===== config.mk =====
export PLATFORM = asap7
export DESIGN_NAME = csi_frame_monitor
export DESIGN_NICKNAME = d
export VERILOG_FILES = /design/src/rtl/csi_frame_monitor.sv
export SDC_FILE = /design/constraint.sdc
export NUM_CORES = 1
export LEC_CHECK = 0
export BUFFER_PORTS_ARGS = -buffer_cell BUFx2_ASAP7_75t_R
export CAP_MARGIN = 5
export CORE_AREA = 1 1 15.1 15.3
export CORNER = TC
export CTS_BUF_LIST = BUFx8_ASAP7_75t_R
export CTS_CLUSTER_SIZE = 10
export DETAILED_ROUTE_END_ITERATION = 7
export DIE_AREA = 0 0 16.1 16.3
export PLACE_DENSITY = 0.72
export SLEW_MARGIN = 5
export SYNTH_ARGS = -nofsm -noshare
export SYNTH_HDL_FRONTEND = slang
export SYNTH_SLANG_ARGS = --single-unit

===== constraint.sdc =====
# times in ps, capacitances in fF
create_clock -name clock -period 490 [get_ports clock]
set_clock_uncertainty 10 [all_clocks]
set_input_delay 24.5 -clock clock [delete_from_list [all_inputs] [get_ports clock]]
set_output_delay 24.5 -clock clock [all_outputs]
set_load 5 [all_outputs]

===== src/rtl/csi_frame_monitor.sv =====
// Frame/line structure monitor for the decoded CSI-2 payload stream (word clock domain).
// Define CSI_MON_CHECKSUM_EN to add the per-frame XOR checksum output frame_csum.
module csi_frame_monitor #(
    parameter int LANES   = 2,
    parameter int NLEDS   = 5,
    parameter int CNT_W   = 16,
    parameter int HB_BITS = 23
) (
    input  logic                 clock,
    input  logic                 reset,
    input  logic                 in_frame,
    input  logic                 in_line,
    input  logic [8*LANES-1:0]   payload_data,
    input  logic                 payload_enable,
    input  logic                 payload_frame,
    input  logic                 clear_err,
    output logic [CNT_W-1:0]     frame_count,
    output logic [CNT_W-1:0]     last_line_count,
    output logic [CNT_W-1:0]     last_line_words,
    output logic                 stats_valid,
    output logic                 line_len_err,
    output logic                 trunc_err,
    output logic [NLEDS-1:0]     leds,
    output logic                 heartbeat
`ifdef CSI_MON_CHECKSUM_EN
    ,
    output logic [8*LANES-1:0]   frame_csum
`endif
);

    typedef enum logic [1:0] {IDLE, FRAME, LINE} state_t;

    state_t             state;
    logic               in_frame_q;
    logic               in_line_q;
    logic [CNT_W-1:0]   line_cnt;
    logic [CNT_W-1:0]   word_cnt;
    logic [CNT_W-1:0]   ref_len;
    logic               first_line;
    logic [HB_BITS-1:0] hb_cnt;

    logic               frame_rise;
    logic               frame_fall;
    logic               line_rise;
    logic               line_fall;
    logic               accept;
    logic               line_close;
    logic               frame_close;
    logic               len_mismatch;
    logic               trunc_event;
    logic [CNT_W-1:0]   line_cnt_nxt;
    logic [CNT_W-1:0]   ref_len_nxt;

    // A line closing in the same cycle as its frame must be folded into the
    // frame stats, so the post-close line count and reference length are
    // computed here and used both for the line and the frame update.
    always_comb begin
        frame_rise   = in_frame & ~in_frame_q;
        frame_fall   = ~in_frame & in_frame_q;
        line_rise    = in_line & ~in_line_q;
        line_fall    = ~in_line & in_line_q;
        accept       = (state == LINE) && payload_enable && payload_frame && in_line;
        line_close   = (state == LINE) && line_fall;
        frame_close  = (state != IDLE) && frame_fall;
        trunc_event  = (state == LINE) && frame_fall && !line_fall;
        len_mismatch = line_close && !first_line && (word_cnt != ref_len);
        line_cnt_nxt = line_cnt;
        ref_len_nxt  = ref_len;
        if (line_close) begin
            if (line_cnt != '1)
                line_cnt_nxt = line_cnt + CNT_W'(1);
            if (first_line)
                ref_len_nxt = word_cnt;
        end
    end

    always_ff @(posedge clock) begin
        if (reset) begin
            state           <= IDLE;
            in_frame_q      <= 1'b0;
            in_line_q       <= 1'b0;
            line_cnt        <= '0;
            word_cnt        <= '0;
            ref_len         <= '0;
            first_line      <= 1'b0;
            hb_cnt          <= '0;
            frame_count     <= '0;
            last_line_count <= '0;
            last_line_words <= '0;
            stats_valid     <= 1'b0;
            line_len_err    <= 1'b0;
            trunc_err       <= 1'b0;
            leds            <= '0;
        end else begin
            in_frame_q   <= in_frame;
            in_line_q    <= in_line;
            hb_cnt       <= hb_cnt + HB_BITS'(1);
            stats_valid  <= 1'b0;
            // Error events take priority over a concurrent clear.
            line_len_err <= (line_len_err & ~clear_err) | len_mismatch;
            trunc_err    <= (trunc_err & ~clear_err) | trunc_event;

            if (accept) begin
                leds <= payload_data[NLEDS-1:0];
                if (word_cnt != '1)
                    word_cnt <= word_cnt + CNT_W'(1);
            end

            if (line_close) begin
                line_cnt   <= line_cnt_nxt;
                ref_len    <= ref_len_nxt;
                first_line <= 1'b0;
            end

            case (state)
                IDLE: begin
                    if (frame_rise) begin
                        state      <= FRAME;
                        line_cnt   <= '0;
                        ref_len    <= '0;
                        first_line <= 1'b1;
                    end
                end
                FRAME: begin
                    if (frame_fall)
                        state <= IDLE;
                    else if (line_rise) begin
                        state    <= LINE;
                        word_cnt <= '0;
                    end
                end
                LINE: begin
                    if (frame_fall)
                        state <= IDLE;
                    else if (line_fall)
                        state <= FRAME;
                end
                default: state <= IDLE;
            endcase

            if (frame_close) begin
                frame_count     <= frame_count + CNT_W'(1);
                last_line_count <= line_cnt_nxt;
                last_line_words <= ref_len_nxt;
                stats_valid     <= 1'b1;
            end
        end
    end

    assign heartbeat = hb_cnt[HB_BITS-1];

`ifdef CSI_MON_CHECKSUM_EN
    logic [8*LANES-1:0] csum_acc;

    always_ff @(posedge clock) begin
        if (reset) begin
            csum_acc   <= '0;
            frame_csum <= '0;
        end else begin
            if (state == IDLE && frame_rise)
                csum_acc <= '0;
            else if (accept)
                csum_acc <= csum_acc ^ payload_data;
            if (frame_close)
                frame_csum <= csum_acc;
        end
    end
`else
    // Only the LED slice of the payload is consumed without the checksum.
    logic unused_payload_bits;
    assign unused_payload_bits = ^payload_data;
`endif

endmodule

==> results of run 1 <==
-- state kept, by name (all words and copies together) (netlist names) --
signal	count
stats_valid	1
hb_cnt	23
first_line	1
frame_count	16
word_cnt	16
in_line_q	1
state	2
in_frame_q	1
trunc_err	1
leds	5
ref_len	16
line_len_err	1
last_line_words	16
line_cnt	16
last_line_count	16
-- tightest hold or removal path, stage by stage --
cell and delay [ps]:
BUFx2 13, BUFx2 37, AOI21x1 15
-- power by group through the flow --
stage               clock network, W  logic [W]  registers (W)
global route                0.000289  0.0000602       0.000336
global placement                   0  0.0000544       0.000346
detailed placement                 0  0.0000550       0.000346
floorplan                          0  0.0000495       0.000343
CTS                         0.000279  0.0000575       0.000336
finish                      0.000277  0.0000577       0.000336
-- placed cells by master (no fill, tap or decap), drive strengths merged, types with 19 or more instances in the layout --
cell / synthesis / routed
INV: 78 / 90
NAND2: 54 / 54
DFFHQN: 132 / 132
BUF: 41 / 109
OR3: 37 / 37
AND2: 27 / 27
AND3: 53 / 53
OA211: 29 / 29
AO21: 24 / 24
OAI21: 28 / 28
XOR2: 19 / 19
NOR2: 28 / 28
OR4: 30 / 30
-- per-stage QoR --
stage / area [um2] / hold WS, ps
floorplan: 88.1 / 21.5
global placement: 93.3 / 48.1
detailed placement: 93.3 / 48.8
CTS: 99.0 / 0.0385
global route: 99.1 / 2.11
finish: 99.1 / 3.18
-- final timing paths --
| kind | cells past startpoint | to | from | slack [ps] |
|---|---|---|---|---|
| setup / recovery | 5 | word_cnt[14] | state[0] | 91 |
| hold / removal | 3 | last_line_count[2] | reset | 3 |
| setup reg to reg | 5 | word_cnt[14] | state[0] | 91 |
| hold reg to reg | 2 | last_line_count[14] | last_line_count[14] | 54 |
-- kinds of logic (layout without fill, tap and decap cells) --
family / after synthesis / in the layout / share of synthesized area (%)
simple gates: 277 / 277 / 29.1
compound gates: 118 / 118 / 15.0
xor+xnor: 26 / 26 / 4.75
flops: 132 / 132 / 43.7
buf+inv: 119 / 199 / 7.40
-- layout make-up --
class,count,area share [%]
flip-flops and latches,132,38.8
multi-input cells,421,43.4
repair buffers,89,6.71
well taps,104,3.06
clock buffers,20,3.53
inverters,78,3.46
clock inverters,12,0.971
-- routing by layer --
layer	part of all wire (%)	vias to the layer above	track usage (%)	wire (um)
M3	49	302	15.3	796
M2	40	3233	16.7	642
M1	-	2442	-	-
M5	2.9	0	2.11	46
M4	7.7	63	2.79	124
M7	0	-	0	0
M6	0	0	0	0
==> impl_metrics.yaml, run 1 <==
sta:
  setup_viol: 0
  setup_tns_ps: 0
  layout_setup_ws_ps: 91.0
  finalCritPeriodShare_pct: 81.4
  finalHoldViolCount: 0
  tightestPinTransition_ps: 192
  timing.fmax_mhz: 2510
  relSlewSlack_pct: 39.8
  grt_setup_unrepaired: "no"
  slew_viol_final: 0
  period_needed_ps: 399
layout:
  multi_input_area_um2: 43.1
  post-route-util_pct: 50.3
  seq_area_um2: 38.5
  drive_gt1_share_pct: 31.6
  finalNonFillerCells: 856
  antenna_cells: 0
  syn2layout_area_growth_pct: 12.5
  nFillCells: 978
  finalNetCount: 762
grt:
  grt_pass1_vias: 5741
  grt_max_degree: 45
  grt_pass1_wl_mm: 2.64
  grt_util_all_layers_pct: 7.59
  gr-total-overflow: 0
logic_synthesis:
  synth_area_leader_cell: "DFFHQNx1"
  synth_top_area_share_pct: 43.7
  syn_inst: 672
  async_flop_share_pct: 0
  ys_types: 31
  synthTopCellsByCount: "DFFHQNx1 (132), INVx1 (78), NAND2x1 (54)"
  synth_area_um2: 88.1
  ys_warn_count: 1
  seq_area_frac_synth_pct: 43.7
  avgSynthCellArea_um2: 0.131
  ys_ff_latch: 132
  synth_ff_type: "DFFHQNx1"
  synthTopCellsByArea: "DFFHQNx1 (44%), NAND2x1 (5.4%), AND3x1 (5.2%)"
  synth.most_common_cell: "DFFHQNx1"
  syn_nets: 695
die:
  fp-row-count: 52
  initial_core_util_pct: 44.7
  die_area_um2: 262
  die_x_um: 16.1
  io_pins: 80
  die_y_um: 16.3
  core_um2: 197
clocking:
  cts_resized: 0
  worstSkewPairLatency_ps: 65
  cts_buffers: 17
  cts_setup_buffers: 0
  clockRootBuffer: "BUFx8"
  cts.hold.buffers_added: 17
  cts.path.max_buffers: 2
  cts_sinks: 132
  cts_htree_levels: 4
  cts_tree: "built"
  path_clk_slew_ps: 17
pwr:
  seqPwrFrac_pct: 50.1
  internal-power_w: 0.000498
  pwr-share-comb_pct: 8.6
  irDropWorstVdd_mv: 2.58
  power_switching_w: 0.000172
  power.total_w: 0.000670
  leakage_nw: 94.5
  power.density_nw_per_um2: 6760
  sw_frac_of_total_pct: 25.6
  p_clk_share_pct: 41.3
critical_path:
  worstPathArrival_ps: 447
  crit_type: "register to register"
  cp-end-kind: "register"
  path_buf_inv: 1
  cp_top_family: "simple AND/OR/NAND/NOR gates"
  slowest_stage: "OR4x1"
  cp_max_fo: 20
  path_cells: "INVx1 > OR4x1 > OR4x1 > OR4x1 > AND3x1"
  start_kind: "register"
  max_stage_delay_ps: 103
  required_ps: 538
  crit_path_frequent_cell: "OR4x1"
outcome:
  status: "finished, final reports clean"
route:
  drtIter0Drc: 114
  dr.pass1.iters: 4
  num_vias: 6040
  drcViolationCount: 0
  ant_nets: 0
  viasPerCell: 7.06
  wirelength_mm: 1.61
  wl_per_cell_um: 1.88
placed_design:
  place_congestion: 0.540
  dp.cells: 806
  hpwl_mm: 1.12
  pre_cts_ws_ps: 98.4
  portBuffers: 68
run:
  cap_violations: 0
hold_path:
  hp-class: "primary input to register"
No activity file was read; power rests on OpenSTA's default activity.
==> run 2, diff against run 1 <==
PLACE_DENSITY = 0.75   (was 0.72)
clock period = 330 ps   (was 490 ps; I/O delays follow)
==> impl_metrics.yaml, run 2 (synthesized netlist as in run 1, its figures left out) <==
route:
  num_vias: 6061
  drcViolationCount: 0
  ant_nets: 0
  dr.pass1.iters: 4
  wl_m2_um: 657
  wl_m4_um: 107
  viasPerCell: 6.82
  route.m3.wl_um: 743
  wirelength_mm: 1.56
  drtIter0Drc: 149
  wl_per_cell_um: 1.75
pwr:
  irDropWorstVdd_mv: 3.41
  power.density_nw_per_um2: 9450
  leakage_nw: 100
critical_path:
  worstPathArrival_ps: 364
  cp-end-kind: "register"
  max_stage_delay_ps: 72
  cp_max_fo: 11
  rrSetupSlack_ps: 12
  required_ps: 376
  crit_path_frequent_cell: "OR4x1"
  reg2reg_to: "word_cnt[14]"
  start_kind: "register"
  path_buf_inv: 1
  slowest_stage: "OR4x1"
  cp_top_family: "simple AND/OR/NAND/NOR gates"
  reg2reg_from: "state[0]"
  crit_type: "register to register"
  path_cells: "INVx1 > OR4x1 > OR4x1 > OR4x1 > AND3x1"
  ff2ff_path_depth: 5
layout:
  final_cell_mix: "DFFHQNx1 (132), BUFx2 (88), INVx1 (83)"
  largest_register_ffs: 23
  antenna_cells: 0
  max_flop_register: "hb_cnt"
  mostFrequentLayoutCell: "DFFHQNx1"
  post-route-util_pct: 51.5
  finalNetCount: 797
  syn2layout_area_growth_pct: 15.4
  drive_gt1_share_pct: 33.8
die:
  initial_core_util_pct: 44.7
  fp-row-count: 52
  io_pins: 80
  die_y_um: 16.3
  die_area_um2: 262
  core_um2: 197
  die_x_um: 16.1
clocking:
  path_clk_slew_ps: 15
  worstSkewPairLatency_ps: 62
  cts_tree: "built"
  cts.path.max_buffers: 2
  cts_buffers: 17
  cts.hold.buffers_added: 20
  clockRootBuffer: "BUFx8"
  cts_resized: 0
  cts_setup_buffers: 0
  cts_htree_levels: 4
  cts_sinks: 132
outcome:
  status: "finished, final reports clean"
placed_design:
  hpwl_mm: 1.11
  place_congestion: 0.562
  portBuffers: 68
sta:
  finalHoldViolCount: 0
  timing.fmax_mhz: 3150
  setup_tns_ps: 0
  grt_setup_unrepaired: "no"
  setup_viol: 0
  relSlewSlack_pct: 64.0
  finalCritPeriodShare_pct: 96.3
  slew_viol_final: 0
  tightestPinTransition_ps: 115
  period_needed_ps: 318
hold_path:
  hold_depth: 5
  holdCritStartpoint: "clear_err"
  hp-class: "primary input to register"
  min_to: "line_len_err"
grt:
  gr-total-overflow: 0
  grt_pass1_wl_mm: 2.56
  grt_util_all_layers_pct: 7.42
  grt_max_degree: 48
  grt_pass1_vias: 5632
run:
  cap_violations: 0
[run 2: worst max path at each step]
stage	from	to	cells after the start
6_report	state[0]	word_cnt[14]	5
5_1_grt	state[0]	word_cnt[14]	5
4_1_cts	state[0]	word_cnt[14]	5
3_5_place_dp	state[0]	word_cnt[15]	5
3_3_place_gp	state[0]	word_cnt[15]	5
2_1_floorplan	hb_cnt[0]	hb_cnt[18]	6
[run 2: cell type report]
class / count / area (um2)
tap: 104 / 3.03
clock buffer: 19 / 3.32
clock inverter: 11 / 0.598
multi-input combinational: 421 / 43.1
inverter: 78 / 3.43
sequential: 132 / 38.5
timing repair buffer: 124 / 9.68
fill: 1044 / 95.5
[run 2: worst register-to-register path: stages, from the launching register on]
cell,delay [ps]
DFFHQNx1,60
INVx1,37
OR4x1,72
OR4x1,70
OR4x1,46
AND3x1,19
[run 2: metrics by stage]
stage | total power (W) | setup slack [ps] | instance area (um2) | hold slack [ps] | instances
2_1_floorplan | 0.000583 | 18.6 | 88.1 | 13.5 | 672
3_3_place_gp | 0.000600 | 20.8 | 96.2 | 40.1 | 839
3_5_place_dp | 0.000600 | 18.2 | 96.2 | 40.6 | 839
4_1_cts | 0.000965 | 16.8 | 102 | 4.07 | 889
5_1_grt | 0.000984 | 2.58 | 102 | 6.01 | 889
6_report | 0.000961 | 12.2 | 102 | 7.37 | 889
[run 2: power breakdown]
part	leakage (nW)	internal (W)	switching, W	total [W]
registers	28.9	0.000490	0.00000481	0.000495
clock network	5.02	0.000202	0.000170	0.000371
logic	66.3	0.0000352	0.0000590	0.0000943
[run 2: routing by layer]
| metal | share of wire [%] | global-route usage, % | up-vias |
|---|---|---|---|
| M1 | - | - | 2509 |
| M2 | 42 | 17.3 | 3245 |
| M3 | 48 | 14.3 | 249 |
| M4 | 6.9 | 2.22 | 58 |
| M5 | 3.2 | 2.44 | 0 |
| M6 | 0 | 0 | 0 |
| M7 | 0 | 0 | - |
==> run 3, diff against run 2 <==
CTS_BUF_LIST = BUFx16f_ASAP7_75t_R   (was BUFx8_ASAP7_75t_R)
SKIP_CTS_REPAIR_TIMING = 1   (was default)
==> impl_metrics.yaml, run 3 (synthesized netlist as in run 1, its figures left out) <==
clocking:
  path_clk_slew_ps: 11
  cts_tree: "built"
  clockRootBuffer: "BUFx16f"
  cts_buffers: 17
  cts.path.max_buffers: 2
  cts_sinks: 132
  worstSkewPairLatency_ps: 59
  cts_htree_levels: 4
grt:
  grt_pass1_wl_mm: 2.55
  grt_max_degree: 48
  gr-total-overflow: 0
  grt_pass1_vias: 5553
  grt_util_all_layers_pct: 7.42
die:
  die_x_um: 16.1
  io_pins: 80
  fp-row-count: 52
  core_um2: 197
  die_y_um: 16.3
  die_area_um2: 262
  initial_core_util_pct: 44.7
pwr:
  power.density_nw_per_um2: 11200
  p_clk_share_pct: 48.9
  irDropWorstVdd_mv: 5.46
  power_switching_w: 0.000271
  leakage_nw: 104
  seqPwrFrac_pct: 43.0
  sw_frac_of_total_pct: 23.4
  internal-power_w: 0.000888
  pwr-share-comb_pct: 8.1
route:
  drtIter0Drc: 174
  route.m3.wl_um: 743
  dr.pass1.iters: 4
  wl_m4_um: 105
  num_vias: 6052
  wl_m2_um: 663
  wl_per_cell_um: 1.76
  viasPerCell: 6.82
  drcViolationCount: 0
  wirelength_mm: 1.56
  ant_nets: 0
sta:
  setup_tns_ps: 0
  grt_setup_unrepaired: "no"
  slew_viol_final: 0
  relSlewSlack_pct: 63.4
  setup_viol: 0
  finalHoldViolCount: 0
  tightestPinTransition_ps: 117
  finalCritPeriodShare_pct: 94.4
  timing.fmax_mhz: 3210
  layout_setup_ws_ps: 18.5
  period_needed_ps: 311
critical_path:
  worstPathArrival_ps: 352
  cp-end-kind: "register"
  cp_max_fo: 11
  start_kind: "register"
  required_ps: 371
  crit_type: "register to register"
layout:
  nFillCells: 1028
  finalNonFillerCells: 887
  multi_input_area_um2: 43.1
  syn2layout_area_growth_pct: 17.8
  post-route-util_pct: 52.6
  max_flop_register: "hb_cnt"
  design_area_um2: 104
  finalNetCount: 795
  drive_gt1_share_pct: 33.7
  mostFrequentLayoutCell: "DFFHQNx1"
  antenna_cells: 0
  largest_register_ffs: 23
  seq_area_um2: 38.5
  final_cell_mix: "DFFHQNx1 (132), BUFx2 (86), INVx1 (83)"
placed_design:
  pre_cts_ws_ps: 18.2
  place_area_um2: 96.2
  hpwl_mm: 1.11
  portBuffers: 68
  dp.cells: 839
  place_congestion: 0.562
run:
  cap_violations: 0
outcome:
  status: "finished, final reports clean"
hold_path:
  hp-class: "primary input to register"
==> run 3: through the flow <==
stage	hold WS (ps)	total power, W
after CTS	-24.2	0.00116
after detailed placement	40.6	0.000600
after global routing	2.61	0.00118
after global placement	40.1	0.000600
final	1.69	0.00116
after floorplan	13.5	0.000583
==> run 3: critical path, cell delays in order, from the launching register on <==
cell and delay [ps]:
DFFHQNx1 58, INVx1 37, OR4x2 69, OR4x1 63, OR4x1 44, AND3x1 18
==> run 3: area by class of cell <==
type | count | share of cell area [%]
sequential | 132 | 37.1
inverter | 78 | 3.30
clock buffer | 17 | 5.26
clock inverter | 13 | 0.689
tap | 104 | 2.92
timing repair buffer | 122 | 9.19
multi-input combinational | 421 | 41.5
==> run 3: power by group through the flow <==
stage	Sequential [W]	Clock, W	Combinational, W
after detailed placement	0.000510	0	0.0000898
after CTS	0.000499	0.000571	0.0000900
after floorplan	0.000510	0	0.0000735
after global routing	0.000499	0.000586	0.0000974
after global placement	0.000510	0	0.0000899
final	0.000499	0.000566	0.0000933
==> run 3: final timing paths <==
check | to | slack [ps] | cells after the start | startpoint
hold reg to reg | last_line_count[14] | 54 | 2 | last_line_count[14]
setup / recovery | word_cnt[14] | 19 | 5 | state[0]
setup reg to reg | word_cnt[14] | 19 | 5 | state[0]
hold / removal | last_line_count[2] | 2 | 3 | reset
==> run 3: metal layers <==
layer	global-route usage (%)	share of wire (%)	vias up
M3	14.2	48	243
M7	0	0	-
M6	0	0	0
M5	2.47	3.3	0
M1	-	-	2505
M4	2.24	6.7	65
M2	17.4	42	3239
